## src/rtl/led_frame_loader.sv

```systemverilog
// Serial (SPI mode 0) frame loader with a double-buffered column store for the LED panel driver.
// Define FRAME_LOADER_DEFAULT_IMAGE_EN to reset both buffers to the "TT03" splash instead of zeros.
module led_frame_loader #(
  parameter int NCOLS       = 16,
  parameter int SYNC_STAGES = 2
) (
  input  logic                     clk,
  input  logic                     reset,
  input  logic                     sck,
  input  logic                     scs_n,
  input  logic                     sdi,
  input  logic                     frame_sync,
  input  logic [$clog2(NCOLS)-1:0] rd_col,
  output logic [7:0]               rd_data,
  output logic [2:0]               rgb,
  output logic                     busy
);
  localparam int CW = $clog2(NCOLS);

  typedef logic [NCOLS-1:0][7:0] img_t;
  typedef enum logic {IDLE, COPY} state_t;

`ifdef FRAME_LOADER_DEFAULT_IMAGE_EN
  localparam logic [127:0] SPLASH = 128'h047C_0400_047C_0400_3844_3800_5454_2800;
`endif

  function automatic img_t init_image();
    img_t img = '0;
`ifdef FRAME_LOADER_DEFAULT_IMAGE_EN
    for (int i = 0; i < NCOLS; i++) img[i] = SPLASH[(i % 16)*8 +: 8];
`endif
    return img;
  endfunction

  localparam img_t INIT_IMG = init_image();

  // synchronisers; chip select idles high so reset never fakes an edge
  logic [SYNC_STAGES-1:0] sck_q, cs_q, sdi_q;
  logic sck_rise, cs_s, sdi_s;

  always_ff @(posedge clk) begin
    if (!reset) begin
      sck_q <= '0;
      cs_q  <= '1;
      sdi_q <= '0;
    end else begin
      sck_q <= {sck_q[SYNC_STAGES-2:0], sck};
      cs_q  <= {cs_q[SYNC_STAGES-2:0], scs_n};
      sdi_q <= {sdi_q[SYNC_STAGES-2:0], sdi};
    end
  end

  assign sck_rise = sck_q[SYNC_STAGES-2] & ~sck_q[SYNC_STAGES-1];
  assign cs_s     = cs_q[SYNC_STAGES-1];
  assign sdi_s    = sdi_q[SYNC_STAGES-1];

  // byte receiver
  logic [2:0] bit_cnt;
  logic [6:0] shreg;
  logic       byte_vld;
  logic [7:0] rx_byte;

  always_ff @(posedge clk) begin
    if (!reset) begin
      bit_cnt  <= '0;
      shreg    <= '0;
      byte_vld <= 1'b0;
      rx_byte  <= '0;
    end else begin
      byte_vld <= 1'b0;
      if (cs_s) begin
        bit_cnt <= '0;
      end else if (sck_rise) begin
        bit_cnt <= bit_cnt + 3'd1;
        shreg   <= {shreg[5:0], sdi_s};
        if (bit_cnt == 3'd7) begin
          byte_vld <= 1'b1;
          rx_byte  <= {shreg, sdi_s};
        end
      end
    end
  end

  // frame store and control
  img_t          buf0, buf1;
  state_t        state;
  logic [CW-1:0] copy_idx, wr_ptr, hold_col;
  logic [7:0]    hold_data;
  logic          hold_vld, front_sel, swap_pending, hdr_seen, wrote, cs_d;
  logic [2:0]    rgb_back;
  logic          cs_rise, data_vld, swap_now;

  assign cs_rise  = cs_s & ~cs_d;
  assign data_vld = byte_vld & hdr_seen;
  // a pending held byte is flushed before the next swap is taken
  assign swap_now = (state == IDLE) & frame_sync & swap_pending & ~hold_vld;

  always_ff @(posedge clk) begin
    if (!reset) begin
      buf0         <= INIT_IMG;
      buf1         <= INIT_IMG;
      state        <= IDLE;
      copy_idx     <= '0;
      wr_ptr       <= '0;
      hold_col     <= '0;
      hold_data    <= '0;
      hold_vld     <= 1'b0;
      front_sel    <= 1'b0;
      swap_pending <= 1'b0;
      hdr_seen     <= 1'b0;
      wrote        <= 1'b0;
      cs_d         <= 1'b1;
      rgb          <= 3'b100;
      rgb_back     <= 3'b100;
    end else begin
      cs_d <= cs_s;
      case (state)
        IDLE: begin
          if (hold_vld) begin
            if (front_sel) buf0[hold_col] <= hold_data;
            else           buf1[hold_col] <= hold_data;
            hold_vld <= 1'b0;
          end
          if (swap_now) begin
            front_sel    <= ~front_sel;
            rgb          <= rgb_back;
            swap_pending <= 1'b0;
            copy_idx     <= '0;
            state        <= COPY;
          end
        end
        COPY: begin
          // front_sel already names the new front buffer here
          if (front_sel) buf0[copy_idx] <= buf1[copy_idx];
          else           buf1[copy_idx] <= buf0[copy_idx];
          copy_idx <= copy_idx + 1'b1;
          if (copy_idx == CW'(NCOLS-1)) state <= IDLE;
        end
        default: state <= IDLE;
      endcase

      if (byte_vld && !hdr_seen) begin
        wr_ptr   <= rx_byte[7 -: CW];
        rgb_back <= rx_byte[2:0];
        hdr_seen <= 1'b1;
      end

      if (data_vld) begin
        wr_ptr <= wr_ptr + 1'b1;
        wrote  <= 1'b1;
        // park bytes that would otherwise be clobbered by the copy pass
        if (state == COPY || swap_now) begin
          hold_vld  <= 1'b1;
          hold_col  <= wr_ptr;
          hold_data <= rx_byte;
        end else if (front_sel) begin
          buf0[wr_ptr] <= rx_byte;
        end else begin
          buf1[wr_ptr] <= rx_byte;
        end
      end

      if (cs_s) hdr_seen <= 1'b0;

      if (cs_rise) begin
        wrote <= 1'b0;
        if (wrote || data_vld) swap_pending <= 1'b1;
      end
    end
  end

  assign rd_data = front_sel ? buf1[rd_col] : buf0[rd_col];
  assign busy    = (state == COPY) | swap_pending;

endmodule
```

## config.mk

```make
export PLATFORM = ihp-sg13g2
export DESIGN_NAME = led_frame_loader
export DESIGN_NICKNAME = d
export VERILOG_FILES = /design/src/rtl/led_frame_loader.sv
export SDC_FILE = /design/constraint.sdc
export NUM_CORES = 2
export LEC_CHECK = 0
export BUFFER_PORTS_ARGS = -buffer_cell sg13g2_buf_2
export CORE_MARGIN = 20
export CORE_UTILIZATION = 55
export CTS_CLUSTER_SIZE = 4
export DETAILED_ROUTE_END_ITERATION = 16
export PLACE_DENSITY = 0.76
export SYNTH_ARGS = -nofsm -noshare
export SYNTH_HDL_FRONTEND = slang
export SYNTH_SLANG_ARGS = --single-unit
```

## constraint.sdc

```tcl
create_clock -name clk -period 1.6 [get_ports clk]
set_input_delay 0.16 -clock clk [delete_from_list [all_inputs] [get_ports clk]]
set_output_delay 0.16 -clock clk [all_outputs]
set_load 0.1 [all_outputs]
```

==> reports/metrics.yaml <==
status: "finished, violations left"
violations: "fanout limit, setup timing"
cts_root_buffer: "buf_16"
postSynthAreaPerCell_um2: 14.59
multi_input_area_um2: 32700
finalWirelength_um: 166000
dp_slack_ps: -118.1
cp-end-kind: "output pin"
finalSetupViolCount: 14
fillers: 5211
viasPerCell: 7.398
cts_tree: "built"
p_switching_uw: 3897
ys_types: 40
p_leak_uw: 2.810
layout.nets: 4482
dp_hpwl_um: 130500
n_tap_cell: 0
rrSetupSlack_ps: -10
cp-start-kind: "register"
yosysWarnings: 1
place.gp.congestion: 0.6535
dieArea_um2: 131000
cts_buffer_depth: 3
synth_cells: 3908
combPwrFrac_pct: 3.3
r2r_start: "front_sel"
cts.sinks: 314
fin_skew_ps: 13.69
final.period_utilization_pct: 106.8
clk_pin_slew_ps: 20
drt_first_pass_iters: 5
critical_path_arrival_ps: 1550
critPathMaxFanout: 6
drt_iter0_markers: 3626
power_frac_seq_pct: 45.0
portBuffers: 21
drv_fanout: 1
yosys-top-cells-count: "564 x o21ai_1, 320 x nand2_1, 318 x mux2_1, 314 x dfrbpq_1, 283 x a21oi_1"
htree_levels: 4
drv_slew: 0
relSlewSlack_pct: 80.85
yosysMostFrequentCell: "o21ai_1"
synth_top_cell_by_area: "dfrbpq_1"
layout-drive-gt1-share_pct: 12.39
fp.dieH_um: 362.0
worst_hold_path_type: "primary input to register"
synth_top_area_share_pct: 26.98
antenna_found_initial: 0
grt_max_degree: 17
min-delay-start: "reset"
pin_count: 22
stdcell_area_um2: 63840
synth.area.top_cells: "dfrbpq_1 27%, mux2_1 10%, o21ai_1 9.0%"
register_area_um2: 15410
hold_viol: 0
syn_area_um2: 57010
cts_buffers: 96
dpl_cell_area_um2: 58190
routedWlPerCell_um: 37.11
cp.required_ps: 1440
grt_first_pass_wirelength_um: 237900
fin_crit_ps: 1709
grt_pass1_vias: 30370
area_growth_pct: 11.98
core_area_um2: 102100
final.setup.worst_slack_ps: -109.1
route.detailed.drc: 0
ir_worst_vdd_uv: 26570
num_rows: 84
grtUsageTotal_pct: 15.89
grt-ovfl-total: 0
worstSetupPathType: "register to output pin"
die_x_um: 362.0
start_util_pct: 55.83
diodes: 0
swShare_pct: 16.46
p_per_area_nw_per_um2: 370.8
rsz0062_at_grt: "true"
detail-route-antenna-nets: 0
clock.fmax_ghz: 0.5851
synth_ff_type: "dfrbpq_1"
max_slew.worst_pin.slew_ps: 480.1
clkPwrFrac_pct: 51.7
clk_latency_ps: 340
drv_cap: 0
p_int_uw: 19770
synth_seq_cells: 314
critPathLaunch: "buf0[126]"
vias: 33083
yosysSeqAreaShare_pct: 26.98
-- critical path: stages (launching register included) --
cell,delay [ps]
dfrbpq_1,270
mux4_1,220
or2_1,90
o21ai_1,160
nor4_2,250
buf_8,140
buf_16,80
-- registers in the layout, summed over array words and instances (netlist names), 4 cells and up --
signal and count:
shreg 7, hold_col 4, hold_data 8, rx_byte 8, copy_idx 4, wr_ptr 4, buf1 128, buf0 128
-- power by group through the flow --
| stage | registers (uW) | clock network, uW | logic [uW] |
|---|---|---|---|
| floorplan | 10700 | 0 | 488 |
| global placement | 10700 | 0 | 728 |
| detailed placement | 10700 | 0 | 732 |
| CTS | 10600 | 12200 | 753 |
| global route | 10600 | 12600 | 816 |
| finish | 10600 | 12300 | 779 |
-- layer usage --
| layer | up-vias | GRT usage [%] | wire, um |
|---|---|---|---|
| Metal1 | 14916 | - | - |
| Metal2 | 15185 | 35.65 | 67100 |
| Metal3 | 2797 | 25.39 | 72950 |
| Metal4 | 185 | 3.212 | 23460 |
| Metal5 | - | 0.5639 | 2456 |
-- path summary, 6_finish.rpt --
kind | end | cells after the start
worst min register to register | sdi_q[1] | 1
worst max-delay path | rd_data[6] | 6
worst max register to register | buf0[38] | 12
worst min-delay path | buf0[89] | 4
-- cell type report --
class | instances | share of cell area [%]
sequential | 314 | 24.14
clock inverter | 1 | 0.01137
timing repair buffer | 836 | 13.17
tie | 314 | 3.570
inverter | 116 | 0.9947
multi-input combinational | 2794 | 51.22
clock buffer | 97 | 6.892
-- metrics by stage --
step / setup TNS [ps] / hold WS, ps / instances / utilization, % / total power, uW
3_5_place_dp: -794.1 / 255.2 / 4320 / 56.99 / 11450
6_report: -441.5 / 201.3 / 4472 / 62.52 / 23670
2_1_floorplan: 0 / 249.0 / 4221 / - / 11200
5_1_grt: -4592 / 170.4 / 4472 / 62.52 / 24050
4_1_cts: -2210 / 146.2 / 4434 / 61.64 / 23600
3_3_place_gp: -505.7 / 255.8 / 4320 / 56.99 / 11440
-- logic make-up after synthesis --
logic type,share of synthesized area (%)
other cells,0.01273
simple gates,19.07
buf+inv,16.12
flops,26.98
xor+xnor,0.1018
mux,18.48
compound gates,19.24
-- placed cells by master (no fill, tap or decap), types with 22 or more instances in the layout --
master / n
o21ai_1: 564
buf_1: 488
mux2_1: 318
nand2_1: 316
tiehi: 314
dfrbpq_1: 297
a21oi_1: 283
buf_2: 202
nand3_1: 147
mux4_1: 125
nor2_1: 123
a221oi_1: 117
nand2b_1: 116
inv_1: 114
nor3_1: 110
a22oi_1: 110
buf_16: 107
or2_1: 101
nor2b_1: 86
buf_4: 67
buf_8: 66
and2_1: 57
nor4_1: 32
nand4_1: 30
a21o_1: 30
and3_1: 22
-- repair_timing --
item	CTS	global route
setup buffers	13	38
cloned	0	0
hold buffers	3	0
resized for setup	42	130
endpoints found under the hold margin	3	0
setup endpoints to repair	55	261
pin swaps	11	29
Note: power is estimated with default switching activity, not from simulation.
